File: config.mk
export PLATFORM = asap7
export DESIGN_NAME = freq_tone_gen_flat
export DESIGN_NICKNAME = d
export VERILOG_FILES = /design/src/rtl/freq_tone_gen_if.sv /design/src/rtl/freq_tone_gen.sv /design/src/flat_wrapper.sv
export SDC_FILE = /design/constraint.sdc
export NUM_CORES = 1
export LEC_CHECK = 0
export ABC_CLOCK_PERIOD_IN_PS = 1670
export BUFFER_PORTS_ARGS = -buffer_cell BUFx2_ASAP7_75t_R
export CAP_MARGIN = 20
export CORE_ASPECT_RATIO = 0.5
export CORE_MARGIN = 2
export CORE_UTILIZATION = 49
export CORNER = WC
export DETAILED_ROUTE_END_ITERATION = 12
export PLACE_DENSITY = 0.78
export SYNTH_ARGS = -nofsm -noshare
export SYNTH_HDL_FRONTEND = slang
export SYNTH_SLANG_ARGS = --single-unit
File: constraint.sdc
# times in ps, capacitances in fF
create_clock -name clk -period 1670 [get_ports clk]
set_input_delay 250.5 -clock clk [delete_from_list [all_inputs] [get_ports clk]]
set_output_delay 250.5 -clock clk [all_outputs]
set_load 2 [all_outputs]
File: src/rtl/freq_tone_gen_if.sv
// Digit request handshake between a controller and freq_tone_gen.
interface freq_tone_gen_if;
    logic [3:0] digit_i;
    logic       digit_valid_i;
    logic       digit_ready_o;

    modport master (output digit_i, output digit_valid_i, input digit_ready_o);
    modport slave  (input digit_i, input digit_valid_i, output digit_ready_o);
endinterface

File: src/rtl/freq_tone_gen.sv
// Square-wave tone generator: DEPTH-cycle windows carry exactly step(digit) toggles.
// Optional seven-segment readout of the active digit when FREQ_TONE_GEN_SEG_EN is defined.
module freq_tone_gen #(
    parameter int DEPTH = 1000
) (
    input  logic                       clk,
    input  logic                       reset,
    freq_tone_gen_if.slave             dig,
    output logic                       sig_o,
    output logic                       win_done_o,
    output logic [$clog2(DEPTH+1)-1:0] toggles_o,
    output logic [3:0]                 active_digit_o
`ifdef FREQ_TONE_GEN_SEG_EN
    ,
    output logic [6:0]                 segments_o
`endif
);
    localparam int AW = $clog2(DEPTH) + 1;
    localparam int WW = $clog2(DEPTH);
    localparam int TW = $clog2(DEPTH + 1);
    localparam int SW = AW + 1;

    // step(d) = ceil(DEPTH*(2d+1)/20), the centre of each digit's bin
    function automatic logic [9:0][AW-1:0] build_steps();
        for (int d = 0; d < 10; d++) begin
            build_steps[d] = AW'((DEPTH * (2 * d + 1) + 19) / 20);
        end
    endfunction

    localparam logic [9:0][AW-1:0] STEP_TAB = build_steps();

    function automatic logic [3:0] sat_digit(input logic [3:0] d);
        return (d > 4'd9) ? 4'd9 : d;
    endfunction

`ifdef FREQ_TONE_GEN_SEG_EN
    function automatic logic [6:0] seg7(input logic [3:0] d);
        case (d)
            4'd0:    seg7 = 7'h3F;
            4'd1:    seg7 = 7'h06;
            4'd2:    seg7 = 7'h5B;
            4'd3:    seg7 = 7'h4F;
            4'd4:    seg7 = 7'h66;
            4'd5:    seg7 = 7'h6D;
            4'd6:    seg7 = 7'h7D;
            4'd7:    seg7 = 7'h07;
            4'd8:    seg7 = 7'h7F;
            4'd9:    seg7 = 7'h6F;
            default: seg7 = 7'h00;
        endcase
    endfunction
`endif

    typedef enum logic {IDLE, RUN} state_t;

    state_t          state_q, state_d;
    logic [AW-1:0]   acc_q;
    logic [WW-1:0]   win_cnt_q;
    logic [TW-1:0]   tally_q;
    logic            ready;
    logic            win_end;
    logic [AW-1:0]   step_cur;
    logic [SW-1:0]   sum;
    logic            wrap;
    logic [AW-1:0]   acc_next;

    always_ff @(posedge clk or negedge reset) begin
        if (!reset) begin
            state_q <= IDLE;
        end else begin
            state_q <= state_d;
        end
    end

    always_comb begin
        state_d = state_q;
        ready   = 1'b0;
        win_end = 1'b0;
        case (state_q)
            IDLE: begin
                ready = 1'b1;
                if (dig.digit_valid_i) begin
                    state_d = RUN;
                end
            end
            RUN: begin
                win_end = (win_cnt_q == WW'(DEPTH - 1));
                ready   = win_end;
            end
            default: state_d = IDLE;
        endcase
    end

    assign dig.digit_ready_o = ready;
    assign win_done_o        = win_end;

    // Bresenham accumulator: a wrap past DEPTH is one toggle
    always_comb begin
        step_cur = STEP_TAB[active_digit_o];
        sum      = SW'(acc_q) + SW'(step_cur);
        wrap     = (sum >= SW'(DEPTH));
        acc_next = wrap ? AW'(sum - SW'(DEPTH)) : AW'(sum);
    end

    always_ff @(posedge clk or negedge reset) begin
        if (!reset) begin
            acc_q          <= '0;
            win_cnt_q      <= '0;
            tally_q        <= '0;
            sig_o          <= 1'b0;
            toggles_o      <= '0;
            active_digit_o <= 4'd0;
        end else begin
            case (state_q)
                IDLE: begin
                    if (dig.digit_valid_i) begin
                        active_digit_o <= sat_digit(dig.digit_i);
                        acc_q          <= '0;
                        win_cnt_q      <= '0;
                        tally_q        <= '0;
                    end
                end
                RUN: begin
                    acc_q <= acc_next;
                    if (wrap) begin
                        sig_o <= ~sig_o;
                    end
                    if (win_end) begin
                        // report includes a toggle landing on the last cycle
                        win_cnt_q <= '0;
                        toggles_o <= tally_q + TW'(wrap);
                        tally_q   <= '0;
                        if (dig.digit_valid_i) begin
                            active_digit_o <= sat_digit(dig.digit_i);
                        end
                    end else begin
                        win_cnt_q <= win_cnt_q + WW'(1);
                        tally_q   <= tally_q + TW'(wrap);
                    end
                end
                default: ;
            endcase
        end
    end

`ifdef FREQ_TONE_GEN_SEG_EN
    always_comb begin
        segments_o = (state_q == IDLE) ? 7'h00 : seg7(active_digit_o);
    end
`endif
endmodule

File: src/flat_wrapper.sv
// flat-port wrapper written by rule: the top's interface ports become plain ports
module freq_tone_gen_flat 
#(
    parameter int DEPTH = 1000
)
  (clk, reset, sig_o, win_done_o, toggles_o, active_digit_o, dig_digit_i, dig_digit_valid_i, dig_digit_ready_o);
  freq_tone_gen_if dig_i ();
  input  logic clk;
  input  logic reset;
  output logic sig_o;
  output logic win_done_o;
  output logic [$clog2(DEPTH+1)-1:0] toggles_o;
  output logic [3:0] active_digit_o;
  input wire logic [$bits(dig_i.digit_i)-1:0] dig_digit_i;
  input wire logic [$bits(dig_i.digit_valid_i)-1:0] dig_digit_valid_i;
  output wire logic [$bits(dig_i.digit_ready_o)-1:0] dig_digit_ready_o;
  assign dig_i.digit_i = dig_digit_i;
  assign dig_i.digit_valid_i = dig_digit_valid_i;
  assign dig_digit_ready_o = dig_i.digit_ready_o;
  freq_tone_gen #(.DEPTH(DEPTH)) u_core (.clk(clk), .reset(reset), .dig(dig_i), .sig_o(sig_o), .win_done_o(win_done_o), .toggles_o(toggles_o), .active_digit_o(active_digit_o));
endmodule
==> impl_summary.log, run 1 <==
[metrics] # Max-Cap Violations: 0
[metrics] # IOs: 24
[metrics] overall routing resource usage: 0.0555
[metrics] Static Leakage: 534 nW
[metrics] Crit Path Class: reg -> reg
[metrics] critical path peak fanout: 12
[metrics] clock-pin slew of the registers on the worst-case setup and hold paths: 44 ps
[metrics] worst-case reg-to-reg path depth: 16
[metrics] arrival time of the worst setup path: 1062 ps
[metrics] Bufs on Longest Clock Path: 2
[metrics] Fin Clk Skew: 6.60 ps
[metrics] routability-driven placement congestion ratio: 0.567
[metrics] clock tree from TritonCTS: done
[metrics] Skew-Pair Late Insertion Delay: 85 ps
[metrics] full die area: 196 µm²
[metrics] via count of the routed design: 3,342
[metrics] hold buffer count at CTS: 0
[metrics] area growth from synthesis to final layout: 7.75%
[metrics] core area: 93.3 µm²
[metrics] buffers inserted during post-CTS setup optimization: 0
[metrics] Final Util: 0.547
[metrics] post-DP HPWL: 660 µm
[metrics] number of max-slew violations in the final report: 0
[metrics] number of synthesized register bits: 46
[metrics] Final Cycle Share: 0.587
[metrics] setup violators final: 0
[metrics] status: finished clean
[metrics] launching element type of the critical path: flip-flop
[metrics] gr ovfl total: 0
[metrics] highest ir drop seen on vdd: 0.686 mV
[metrics] maximum number of pins on one net before global-route repair: 26
[metrics] minimum hold slack: 82.9 ps
[metrics] wire length reported by the detailed router: 905 µm
[metrics] Syn. warnings: 1
[metrics] width of the die: 17.9 µm
[metrics] TritonRoute pass-1 iters: 4
[metrics] length of routed M4 wiring: 97 µm
[metrics] global-route wire length before repair: 1.46 mm
[metrics] most area-consuming cells after synthesis: DFFASRHQNx1_ASAP7_75t_R, AO21x1_ASAP7_75t_R, INVx1_ASAP7_75t_R
[metrics] number of buffers created by CTS: 5
[metrics] post-route DRC violation count: 0
[metrics] Layout Nets: 412
[metrics] share of cells above drive strength 1: 0.254
[metrics] Routed M3 length: 428 µm
[metrics] Tightest Hold Check Type: reg -> reg
[metrics] highest clock rate: 1020 MHz
[metrics] post-synthesis cell type count: 42
[metrics] n_diodes: 0
[metrics] Setup crit end kind: flip-flop
[metrics] starting utilization of the core area: 0.508
[metrics] pwr dens: 2100 mW/mm²
[metrics] final sum of negative setup slack: 0 ps
[metrics] H-tree level count: 2
[metrics] sequential fraction of the synthesis area: 0.368
[metrics] Syn Std Cell Area: 47.4 µm²
[metrics] CP required: 1751 ps
[metrics] M2 Routed Length: 358 µm
[metrics] Hold Crit Depth: 1
[metrics] die outline height: 11.0 µm
[metrics] count of nets left with antenna violations after detail routing: 0
[metrics] number of gates resized after cts: 0
[metrics] Synth area leader: DFFASRHQNx1_ASAP7_75t_R
[metrics] area share of the largest cell type after synthesis: 0.368
[metrics] routed wirelength normalized by instance count: 2.00 µm
[metrics] slew margin rel.: 0.270
[metrics] mean instance size in the synthesized netlist: 0.136 µm²
[metrics] count of routing violations after the opening detailed-route iteration: 106
[metrics] via count of the first global-routing pass: 3,028
[metrics] Hold Vio Cnt, Final: 0
[metrics] cell chosen for the clock root: BUFx4_ASAP7_75t_R
[metrics] shortest period the worst path allows: 981 ps
[metrics] cell count after synthesis: 349
[metrics] IO buf count: 23
[metrics] Rows: 25
[metrics] unrepaired setup endpoints after global routing: false
[metrics] via count normalized by instance count: 7.39
[metrics] number of sinks handled by clock tree synthesis: 46
[metrics] Least-Margin Pin Slew: 234 ps
layout by cell type, fill, tap and decap left out, types with 3 or more instances in the layout:
cell	instances
INVx1_ASAP7_75t_R	48
DFFASRHQNx1_ASAP7_75t_R	46
TIEHIx1_ASAP7_75t_R	46
AO21x1_ASAP7_75t_R	34
BUFx2_ASAP7_75t_R	24
OA21x2_ASAP7_75t_R	20
OAI21x1_ASAP7_75t_R	15
OR3x1_ASAP7_75t_R	15
AND3x1_ASAP7_75t_R	14
NAND2x1_ASAP7_75t_R	13
XNOR2x2_ASAP7_75t_R	12
AND2x2_ASAP7_75t_R	11
OR4x1_ASAP7_75t_R	10
NOR2x1_ASAP7_75t_R	9
AND4x1_ASAP7_75t_R	9
OA211x2_ASAP7_75t_R	8
OAI22x1_ASAP7_75t_R	6
OR2x2_ASAP7_75t_R	5
AO22x1_ASAP7_75t_R	5
AO32x1_ASAP7_75t_R	5
BUFx4_ASAP7_75t_R	5
NOR3x1_ASAP7_75t_R	4
FAx1_ASAP7_75t_R	4
INVx2_ASAP7_75t_R	3
AOI221x1_ASAP7_75t_R	3
XNOR2x1_ASAP7_75t_R	3
MAJx2_ASAP7_75t_R	3
AOI21x1_ASAP7_75t_R	3
cells by family after synthesis:
logic type / after synthesis / synth area share
buffers and inverters: 76 / 0.0972
xor gates and xnor gates: 17 / 0.0585
adders and majority gates: 7 / 0.0255
other: 1 / 0.000923
DFF: 46 / 0.368
and+or+nand+nor: 95 / 0.193
AOI/OAI and AO/OA: 107 / 0.257
synthesized netlist by cell type, drive strengths merged:
library cell	instances
INV	52
DFFASRHQN	46
AO21	34
BUF	24
OA21	20
OAI21	15
OR3	15
XNOR2	15
AND3	14
NAND2	13
AND2	12
OR4	10
AND4	9
NOR2	9
OA211	8
OAI22	6
AO22	5
AO32	5
OR2	5
FA	4
NOR3	4
AO221	3
AOI21	3
AOI221	3
MAJ	3
AOI211	2
NAND3	2
OR5	2
XOR2	2
AO31	1
OA22	1
OA31	1
TIEHI	1
routing by layer:
metal	vias up	share of wire	GRT usage
M3	225	0.47	0.105
M6	0	0	0
M4	21	0.11	0.0151
M1	1249	-	-
M7	-	0	0
M2	1847	0.40	0.137
M5	0	0.022	0.0131
flip-flops by register name (all words and copies together), names as in the netlist:
signal                 flops
u_core.acc_q              10
u_core.tally_q            10
u_core.toggles_o          10
u_core.win_cnt_q          10
u_core.active_digit_o      4
u_core.sig_o               1
u_core.state_q             1
per-stage QoR:
step	setup slack (ps)	instances	area [µm²]	total power, mW
floorplan	808	394	49.4	0.0900
global placement	717	444	50.3	0.0928
detailed placement	698	444	50.3	0.0933
CTS	691	452	51.1	0.107
global route	649	452	51.1	0.111
finish	689	452	51.1	0.107
worst paths after layout:
check	from	end	slack [ps]
max	u_core.active_digit_o[0]$_DFFE_PN0P_	u_core.toggles_o[5]$_DFFE_PN0P_	689
min in group asynchronous	reset	u_core.active_digit_o[1]$_DFFE_PN0P_	181
min	u_core.toggles_o[7]$_DFFE_PN0P_	u_core.toggles_o[7]$_DFFE_PN0P_	83
max reg2reg	u_core.active_digit_o[0]$_DFFE_PN0P_	u_core.toggles_o[5]$_DFFE_PN0P_	689
min reg2reg	u_core.toggles_o[7]$_DFFE_PN0P_	u_core.toggles_o[7]$_DFFE_PN0P_	83
max in group asynchronous	reset	u_core.tally_q[0]$_DFFE_PN0P_	1315
where the power goes:
group	switching, mW	internal [mW]	leakage [nW]
Sequential	0.00572	0.0265	103
Combinational	0.0282	0.0324	419
Clock	0.00892	0.00495	12.1
final cells by class:
| type | count | area, µm² |
|---|---|---|
| Clock inverter | 3 | 0.248 |
| Timing Repair Buffer | 24 | 1.75 |
| Fill cell | 490 | 42.3 |
| Sequential cell | 46 | 17.4 |
| Inverter | 52 | 2.35 |
| Multi-Input combinational cell | 226 | 25.3 |
| Tap cell | 50 | 1.46 |
| Tie cell | 46 | 2.01 |
| Clock buffer | 5 | 0.510 |
worst max-delay path: stages, from the launching register on:
cell,delay (ps)
DFFASRHQNx1_ASAP7_75t_R,169
FAx1_ASAP7_75t_R,76
INVx1_ASAP7_75t_R,44
AOI221x1_ASAP7_75t_R,33
AOI211x1_ASAP7_75t_R,38
OR4x1_ASAP7_75t_R,70
OA21x2_ASAP7_75t_R,33
MAJx2_ASAP7_75t_R,43
MAJx2_ASAP7_75t_R,42
INVx1_ASAP7_75t_R,19
FAx1_ASAP7_75t_R,59
INVx1_ASAP7_75t_R,27
AND4x1_ASAP7_75t_R,55
OA211x2_ASAP7_75t_R,73
NOR2x1_ASAP7_75t_R,55
OR5x1_ASAP7_75t_R,80
OA211x2_ASAP7_75t_R,59
Note: power is estimated with default switching activity, not from simulation.
==> run 2, diff against run 1 <==
--- a/config.mk
+++ b/config.mk
@@ -5,7 +5,8 @@
 export SDC_FILE = /design/constraint.sdc
 export NUM_CORES = 1
 export LEC_CHECK = 0
-export ABC_CLOCK_PERIOD_IN_PS = 1670
+export ABC_AREA = 1
+export ABC_CLOCK_PERIOD_IN_PS = 876
 export BUFFER_PORTS_ARGS = -buffer_cell BUFx2_ASAP7_75t_R
 export CAP_MARGIN = 20
 export CORE_ASPECT_RATIO = 0.5
@@ -13,7 +14,7 @@
 export CORE_UTILIZATION = 49
 export CORNER = WC
 export DETAILED_ROUTE_END_ITERATION = 12
-export PLACE_DENSITY = 0.78
+export PLACE_DENSITY = 0.8
 export SYNTH_ARGS = -nofsm -noshare
 export SYNTH_HDL_FRONTEND = slang
 export SYNTH_SLANG_ARGS = --single-unit
==> constraint.sdc (replaced) <==
# times in ps, capacitances in fF
create_clock -name clk -period 876 [get_ports clk]
set_input_delay 131.4 -clock clk [delete_from_list [all_inputs] [get_ports clk]]
set_output_delay 131.4 -clock clk [all_outputs]
set_load 2 [all_outputs]
==> run 2 against run 1 <==
Clock-buffer cell count rose by 2. Highest routed layer unchanged. Critical endpoint unchanged. Die area increased by 0.47%. Non-clock buffer count rose by 31. Clock skew fell by 1.1 ps. Clock power grew 110%. Critical path type unchanged.
==> impl_summary.log, run 2 <==
[metrics] slew margin rel.: 0.379 (+0.109)
[metrics] CP required: 930 ps (-821 ps)
[metrics] M2 Routed Length: 320 µm (-11%)
[metrics] pwr dens: 5790 mW/mm² (+180%)
[metrics] most area-consuming cells after synthesis: DFFASRHQNx1_ASAP7_75t_R, OAI21x1_ASAP7_75t_R, NOR2x1_ASAP7_75t_R
[metrics] status: finished clean
[metrics] # Max-Cap Violations: 0 (unchanged)
[metrics] area growth from synthesis to final layout: 13.9%
[metrics] TritonRoute pass-1 iters: 4 (unchanged)
[metrics] Crit Path Class: reg -> reg
[metrics] Final Power: 315 µW (+190%)
[metrics] cell chosen for the clock root: BUFx4_ASAP7_75t_R
[metrics] Hold Vio Cnt, Final: 0 (unchanged)
[metrics] Static Leakage: 506 nW (-5.4%)
[metrics] count of nets left with antenna violations after detail routing: 0 (unchanged)
[metrics] sequential fraction of the synthesis area: 0.366 (-0.00247)
[metrics] mean instance size in the synthesized netlist: 0.131 µm² (-3.5%)
[metrics] critical path's largest stage delay: 106 ps (-63 ps)
[metrics] Internal Dissipation: 178 µW (+180%)
[metrics] length of routed M4 wiring: 79 µm (-19%)
[metrics] starting utilization of the core area: 0.509 (+0.00145)
[metrics] via count of the first global-routing pass: 2,937 (-3.0%)
[metrics] area share of the largest cell type after synthesis: 0.366 (-0.00247)
[metrics] Tightest Hold Check Type: in -> async
[metrics] sequential power share: 0.257 (-0.045)
[metrics] n_diodes: 0 (unchanged)
[metrics] share of cells above drive strength 1: 0.236 (-0.0182)
[metrics] global-route wire length before repair: 1.36 mm (-6.3%)
[metrics] arrival time of the worst setup path: 925 ps (-137 ps)
[metrics] number of sinks handled by clock tree synthesis: 46 (unchanged)
[metrics] H-tree level count: 2 (unchanged)
[metrics] wire length reported by the detailed router: 830 µm (-8.3%)
[metrics] area taken by multi-input logic gates: 25.0 µm² (-1.2%)
[metrics] Least-Margin Pin Slew: 199 ps (-35.0 ps)
[metrics] launching element type of the critical path: flip-flop
[metrics] via count of the routed design: 3,242 (-3.0%)
[metrics] number of cells after detailed placement: 476 (+7.2%)
[metrics] filler cell count in the final layout: 456 (-6.9%)
[metrics] hold buffer count at CTS: 0 (unchanged)
[metrics] Final Cycle Share: 0.994 (+0.407)
[metrics] shortest period the worst path allows: 871 ps (-110 ps)
[metrics] cell chain of the critical path: BUFx3, FAx1, INVx1, NAND2x1, OAI21x1, OAI21x1, NAND2x1, OAI21x1, AO21x1, OA21x2, FAx1, NOR2x1, INVx1, AOI21x1, BUFx2, NAND2x1, AOI21x1, AOI21x1, NOR2x1, NAND3x1, NAND2x1, AOI21x1
[metrics] proportion of power drawn by the clock network: 0.094 (-0.035)
[metrics] fraction of power spent switching nets: 0.435 (+0.0354)
[metrics] critical path peak fanout: 4 (-8)
[metrics] Routed M3 length: 404 µm (-5.6%)
[metrics] cell with the biggest individual delay on the critical path: DFFASRHQNx1_ASAP7_75t_R
[metrics] highest clock rate: 1150 MHz (+13%)
[metrics] Fin Clk Skew: 5.52 ps (-1.08 ps)
[metrics] Setup crit end kind: flip-flop
[metrics] clock-pin slew of the registers on the worst-case setup and hold paths: 39 ps (-4 ps)
[metrics] post-place instance area: 52.1 µm² (+3.5%)
[metrics] overall routing resource usage: 0.0517 (-0.00377)
[metrics] routability-driven placement congestion ratio: 0.540 (-4.9%)
[metrics] share of flip-flops with an asynchronous set or reset after synthesis: 1.00 (unchanged)
[metrics] routed wirelength normalized by instance count: 1.66 µm (-17%)
[metrics] post-synthesis cell type count: 37 (-12%)
[metrics] number of buffers created by CTS: 5 (unchanged)
[metrics] highest ir drop seen on vdd: 2.00 mV (+190%)
[metrics] Bufs on Longest Clock Path: 2 (unchanged)
[metrics] net switching component of the power: 137 µW (+220%)
[metrics] placement-stage worst setup slack: -23.8 ps (-722 ps)
[metrics] count of routing violations after the opening detailed-route iteration: 73 (-31%)
[metrics] cell area after layout: 54.3 µm² (+6.4%)
[metrics] predominant post-synthesis flop cell: DFFASRHQNx1_ASAP7_75t_R
[metrics] core area: 93.7 µm² (+0.39%)
[metrics] top-count cell post-synth: INVx1_ASAP7_75t_R
[metrics] Worst Slack Setup Final: 5.11 ps (-684 ps)
[metrics] maximum number of pins on one net before global-route repair: 30 (+15%)
[metrics] proportion of power drawn by combinational gates: 0.649 (+0.080)
[metrics] Layout Nets: 460 (+12%)
[metrics] number of synthesized register bits: 46 (unchanged)
[metrics] # IOs: 24 (unchanged)
[metrics] full die area: 197 µm² (+0.47%)
[metrics] unrepaired setup endpoints after global routing: true
[metrics] Syn. warnings: 1 (unchanged)
[metrics] width of the die: 18.0 µm (+0.26%)
[metrics] post-route DRC violation count: 0 (unchanged)
[metrics] IO buf count: 23 (unchanged)
[metrics] setup violators final: 0 (unchanged)
[metrics] Synth area leader: DFFASRHQNx1_ASAP7_75t_R
[metrics] final non-filler cell total: 500 (+11%)
[metrics] minimum hold slack: 57.8 ps (-25.0 ps)
[metrics] die outline height: 11.0 µm (+0.21%)
[metrics] Syn Std Cell Area: 47.7 µm² (+0.68%)
[metrics] via count normalized by instance count: 6.48 (-12%)
[metrics] clock tree from TritonCTS: done
[metrics] register area: 17.4 µm² (unchanged)
[metrics] most common cell after layout, fill and taps aside: INVx1_ASAP7_75t_R
[metrics] gr ovfl total: 0 (unchanged)
[metrics] Skew-Pair Late Insertion Delay: 85 ps (about the same)
[metrics] commonest cells after routing, fill and taps aside: INVx1_ASAP7_75t_R, BUFx2_ASAP7_75t_R, DFFASRHQNx1_ASAP7_75t_R, TIEHIx1_ASAP7_75t_R, NOR2x1_ASAP7_75t_R
[metrics] cell count after synthesis: 364 (+4.3%)
[metrics] number of max-slew violations in the final report: 0 (unchanged)
[metrics] post-DP HPWL: 628 µm (-4.8%)
[metrics] Rows: 25 (unchanged)
[metrics] leading cell types by count after synthesis: INVx1_ASAP7_75t_R, DFFASRHQNx1_ASAP7_75t_R, NOR2x1_ASAP7_75t_R
## run 2: cells by family after synthesis
| kind of cell | after synthesis | synth area share |
|---|---|---|
| flops | 46 | 0.366 |
| simple gates | 114 | 0.234 |
| fa+ha+maj | 4 | 0.0171 |
| other cells | 1 | 0.000917 |
| buf+inv | 89 | 0.110 |
| xor+xnor | 14 | 0.0477 |
| compound gates | 96 | 0.225 |
## run 2: through the flow
step                       util  TNS, ps
after floorplan               -     -102
after global placement    0.556        0
after detailed placement  0.556     -206
after CTS                 0.569        0
after global routing      0.580     -650
final                     0.580        0
## run 2: power groups by stage
stage          logic (mW)  clock network (mW)  registers, mW
6_report            0.204              0.0295         0.0810
5_1_grt             0.215              0.0314         0.0821
4_1_cts             0.191              0.0299         0.0809
3_5_place_dp        0.186                   0         0.0824
3_3_place_gp        0.184                   0         0.0820
2_1_floorplan       0.177                   0         0.0804
## run 2: worst paths after layout
| check | startpoint | depth (start not counted) | slack (ps) | to |
|---|---|---|---|---|
| worst max-delay path | u_core.active_digit_o[0]$_DFFE_PN0P_ | 22 | 5 | u_core.toggles_o[5]$_DFFE_PN0P_ |
| worst min-delay path | reset | 1 | 58 | u_core.acc_q[8]$_DFFE_PN0P_ |
| worst max register to register | u_core.active_digit_o[0]$_DFFE_PN0P_ | 22 | 5 | u_core.toggles_o[5]$_DFFE_PN0P_ |
| worst min register to register | u_core.win_cnt_q[9]$_DFFE_PN0P_ | 1 | 81 | u_core.win_cnt_q[9]$_DFFE_PN0P_ |
| max in group asynchronous | reset | 2 | 645 | u_core.acc_q[3]$_DFFE_PN0P_ |
| min in group clk | dig_digit_i[1] | 2 | 74 | u_core.active_digit_o[1]$_DFFE_PN0P_ |
## run 2: final cells by class
class | count | area share
clock buffers | 7 | 0.0145
clock inverters | 1 | 0.00188
inverters | 67 | 0.0588
multi-input cells | 228 | 0.460
flip-flops and latches | 46 | 0.321
well taps | 50 | 0.0268
tie cells | 46 | 0.0370
repair buffers | 55 | 0.0800
## run 2: worst max-delay path, delay by kind of cell, from the launching register on
kind	cells	cell delay (ps)
DFF	1	106
buffers and inverters	4	139
and+or+nand+nor	7	232
AOI/OAI and AO/OA	9	245
adders and majority gates	2	116
## run 2: timing repair
item,CTS,global route
pin swaps,6,9
gates resized for setup,1,5
endpoints found under the setup margin,14,24
setup buffers,4,12
## run 2: routing by layer
layer  global-route usage  vias to the layer above  share of wire
M1                      -                     1267              -
M4                 0.0158                       26          0.095
M6                      0                        0              0
M3                 0.0990                      157           0.49
M7                      0                        -              0
M2                  0.121                     1792           0.39
M5                 0.0155                        0          0.031
==> run 3, diff against run 2 <==
--- a/config.mk
+++ b/config.mk
@@ -6,7 +6,7 @@
 export NUM_CORES = 1
 export LEC_CHECK = 0
 export ABC_AREA = 1
-export ABC_CLOCK_PERIOD_IN_PS = 876
+export ABC_CLOCK_PERIOD_IN_PS = 1080
 export BUFFER_PORTS_ARGS = -buffer_cell BUFx2_ASAP7_75t_R
 export CAP_MARGIN = 20
 export CORE_ASPECT_RATIO = 0.5
@@ -14,7 +14,7 @@
 export CORE_UTILIZATION = 49
 export CORNER = WC
 export DETAILED_ROUTE_END_ITERATION = 12
-export PLACE_DENSITY = 0.8
+export PLACE_DENSITY = 0.78
 export SYNTH_ARGS = -nofsm -noshare
 export SYNTH_HDL_FRONTEND = slang
 export SYNTH_SLANG_ARGS = --single-unit
==> constraint.sdc (replaced) <==
# times in ps, capacitances in fF
create_clock -name clk -period 1080 [get_ports clk]
set_input_delay 162 -clock clk [delete_from_list [all_inputs] [get_ports clk]]
set_output_delay 162 -clock clk [all_outputs]
set_load 2 [all_outputs]
==> run 3 against run 2 <==
Global-route usage is 0.076 points lower. Power is 26% lower. Cell count is 6.2% lower. Combinational power is 29% lower. Clock power is 31% lower. Final area is 5.1% lower. Worst hold slack better by 25 ps. Fmax is 13% lower. Register-to-register slack better by 78 ps. Core utilization is 3.0 points lower. Via count is 3.7% lower. Highest routed layer unchanged.
==> impl_summary.log, run 3 (synthesized netlist as in run 2, its figures left out) <==
[metrics] cell area after layout: 51.6 µm² (-5.1%)
[metrics] gr ovfl total: 0 (unchanged)
[metrics] number of buffers created by CTS: 5 (unchanged)
[metrics] die outline height: 11.0 µm (unchanged)
[metrics] overall routing resource usage: 0.0510 (-0.000757)
[metrics] Hold Vio Cnt, Final: 0 (unchanged)
[metrics] post-place instance area: 50.9 µm² (-2.2%)
[metrics] final sum of negative setup slack: 0 ps (unchanged)
[metrics] n_diodes: 0 (unchanged)
[metrics] Least-Margin Pin Slew: 202 ps (+3.16 ps)
[metrics] global-route wire length before repair: 1.35 mm (-1.1%)
[metrics] critical path peak fanout: 8 (+4)
[metrics] TritonRoute pass-1 iters: 4 (unchanged)
[metrics] count of routing violations after the opening detailed-route iteration: 56 (-23%)
[metrics] clock tree from TritonCTS: done
[metrics] count of nets left with antenna violations after detail routing: 0 (unchanged)
[metrics] full die area: 197 µm² (unchanged)
[metrics] H-tree level count: 2 (unchanged)
[metrics] cell chosen for the clock root: BUFx4_ASAP7_75t_R
[metrics] Routed M3 length: 392 µm (-3.0%)
[metrics] wire length reported by the detailed router: 799 µm (-3.7%)
[metrics] pwr dens: 4510 mW/mm² (-22%)
[metrics] slew margin rel.: 0.370 (-0.00989)
[metrics] launching element type of the critical path: flip-flop
[metrics] Fin Clk Skew: 6.39 ps (+0.866 ps)
[metrics] most common cell after layout, fill and taps aside: INVx1_ASAP7_75t_R
[metrics] routability-driven placement congestion ratio: 0.542 (+0.46%)
[metrics] placement-stage worst setup slack: 94.3 ps (+118 ps)
[metrics] # IOs: 24 (unchanged)
[metrics] Bufs on Longest Clock Path: 2 (unchanged)
[metrics] setup violators final: 0 (unchanged)
[metrics] via count of the routed design: 3,122 (-3.7%)
[metrics] number of gates resized after cts: 0 (-1)
[metrics] commonest cells after routing, fill and taps aside: INVx1_ASAP7_75t_R, DFFASRHQNx1_ASAP7_75t_R, TIEHIx1_ASAP7_75t_R
[metrics] status: finished clean
[metrics] width of the die: 18.0 µm (unchanged)
[metrics] Rows: 25 (unchanged)
[metrics] unrepaired setup endpoints after global routing: false
[metrics] via count of the first global-routing pass: 2,915 (-0.75%)
[metrics] clock-pin slew of the registers on the worst-case setup and hold paths: 38 ps (about the same)
[metrics] Static Leakage: 457 nW (-9.6%)
[metrics] length of routed M4 wiring: 72 µm (-8.9%)
[metrics] M2 Routed Length: 312 µm (-2.5%)
[metrics] Crit Path Class: reg -> reg
[metrics] shortest period the worst path allows: 997 ps (+126 ps)
[metrics] IO buf count: 23 (unchanged)
[metrics] CP required: 1136 ps (+206 ps)
[metrics] core area: 93.7 µm² (unchanged)
[metrics] post-route DRC violation count: 0 (unchanged)
[metrics] routed wirelength normalized by instance count: 1.70 µm (+2.6%)
[metrics] Setup crit end kind: flip-flop
[metrics] share of cells above drive strength 1: 0.177 (-0.0589)
[metrics] highest clock rate: 1000 MHz (-13%)
[metrics] arrival time of the worst setup path: 1053 ps (+128 ps)
[metrics] filler cell count in the final layout: 510 (+12%)
[metrics] hold buffer count at CTS: 0 (unchanged)
[metrics] Final Util: 0.550 (-0.0296)
[metrics] Skew-Pair Late Insertion Delay: 84 ps (about the same)
[metrics] # Max-Cap Violations: 0 (unchanged)
[metrics] post-DP HPWL: 612 µm (-2.5%)
[metrics] buffers inserted during post-CTS setup optimization: 0 (-4)
[metrics] Layout Nets: 430 (-6.5%)
[metrics] starting utilization of the core area: 0.509 (unchanged)
[metrics] number of sinks handled by clock tree synthesis: 46 (unchanged)
[metrics] via count normalized by instance count: 6.66 (+2.7%)
[metrics] Final Cycle Share: 0.923 (-0.0712)
[metrics] maximum number of pins on one net before global-route repair: 28 (-6.7%)
[metrics] area growth from synthesis to final layout: 8.07%
[metrics] highest ir drop seen on vdd: 1.48 mV (-26%)
[metrics] Tightest Hold Check Type: reg -> reg
[metrics] Worst Slack Setup Final: 83.2 ps (+78.1 ps)
[metrics] number of max-slew violations in the final report: 0 (unchanged)
-- run 3: final cells by class --
cell class / instances / area, µm² / share of cell area
Sequential cell: 46 / 17.4 / 0.338
Inverter: 67 / 3.18 / 0.0617
Tap cell: 50 / 1.46 / 0.0283
Tie cell: 46 / 2.01 / 0.0390
Timing Repair Buffer: 25 / 1.82 / 0.0354
Multi-Input combinational cell: 228 / 25.0 / 0.485
Clock buffer: 7 / 0.656 / 0.0127
-- run 3: routing by layer --
layer,global-route usage,vias to the layer above,share of wire
M1,-,1207,-
M2,0.116,1724,0.39
M3,0.102,166,0.49
M4,0.0146,25,0.090
M5,0.0147,0,0.028
M6,0,0,0
M7,0,-,0
-- run 3: power by group --
part	switching [mW]	internal, mW
sequential	0.0130	0.0537
combinational	0.0800	0.0650
clock	0.0123	0.00798
total	0.105	0.127
-- run 3: metrics by stage --
step                power, mW  instances  hold WS, ps
floorplan               0.209        409         79.0
global placement        0.211        462         81.0
detailed placement      0.212        462         83.1
CTS                     0.232        469         82.5
global route            0.242        469         84.6
finish                  0.232        469         82.4
-- run 3: critical path: stages, from the launching register on --
cell	delay [ps]
DFFASRHQNx1_ASAP7_75t_R	173
INVx11_ASAP7_75t_R	32
AOI21x1_ASAP7_75t_R	69
NAND2x1_ASAP7_75t_R	29
AOI21x1_ASAP7_75t_R	50
AOI21x1_ASAP7_75t_R	48
OAI21x1_ASAP7_75t_R	34
AO21x1_ASAP7_75t_R	36
OA21x2_ASAP7_75t_R	35
FAx1_ASAP7_75t_R	91
NOR2x1_ASAP7_75t_R	27
INVx1_ASAP7_75t_R	20
AOI21x1_ASAP7_75t_R	26
INVx1_ASAP7_75t_R	27
NOR2x2_ASAP7_75t_R	19
OAI21x1_ASAP7_75t_R	23
OAI21x1_ASAP7_75t_R	67
NAND3x2_ASAP7_75t_R	43
NOR2x2_ASAP7_75t_R	38
XOR2x1_ASAP7_75t_R	42
AO21x2_ASAP7_75t_R	33
-- run 3: worst paths after layout --
path / start / cells after the start / to / slack [ps]
worst max-delay path: u_core.active_digit_o[0]$_DFFE_PN0P_ / 20 / u_core.toggles_o[6]$_DFFE_PN0P_ / 83
worst min-delay path: u_core.win_cnt_q[9]$_DFFE_PN0P_ / 1 / u_core.win_cnt_q[9]$_DFFE_PN0P_ / 82
worst max register to register: u_core.active_digit_o[0]$_DFFE_PN0P_ / 20 / u_core.toggles_o[6]$_DFFE_PN0P_ / 83
worst min register to register: u_core.win_cnt_q[9]$_DFFE_PN0P_ / 1 / u_core.win_cnt_q[9]$_DFFE_PN0P_ / 82
max in group asynchronous: reset / 2 / u_core.tally_q[4]$_DFFE_PN0P_ / 821
min in group asynchronous: reset / 1 / u_core.acc_q[10]$_DFFE_PN0P_ / 89
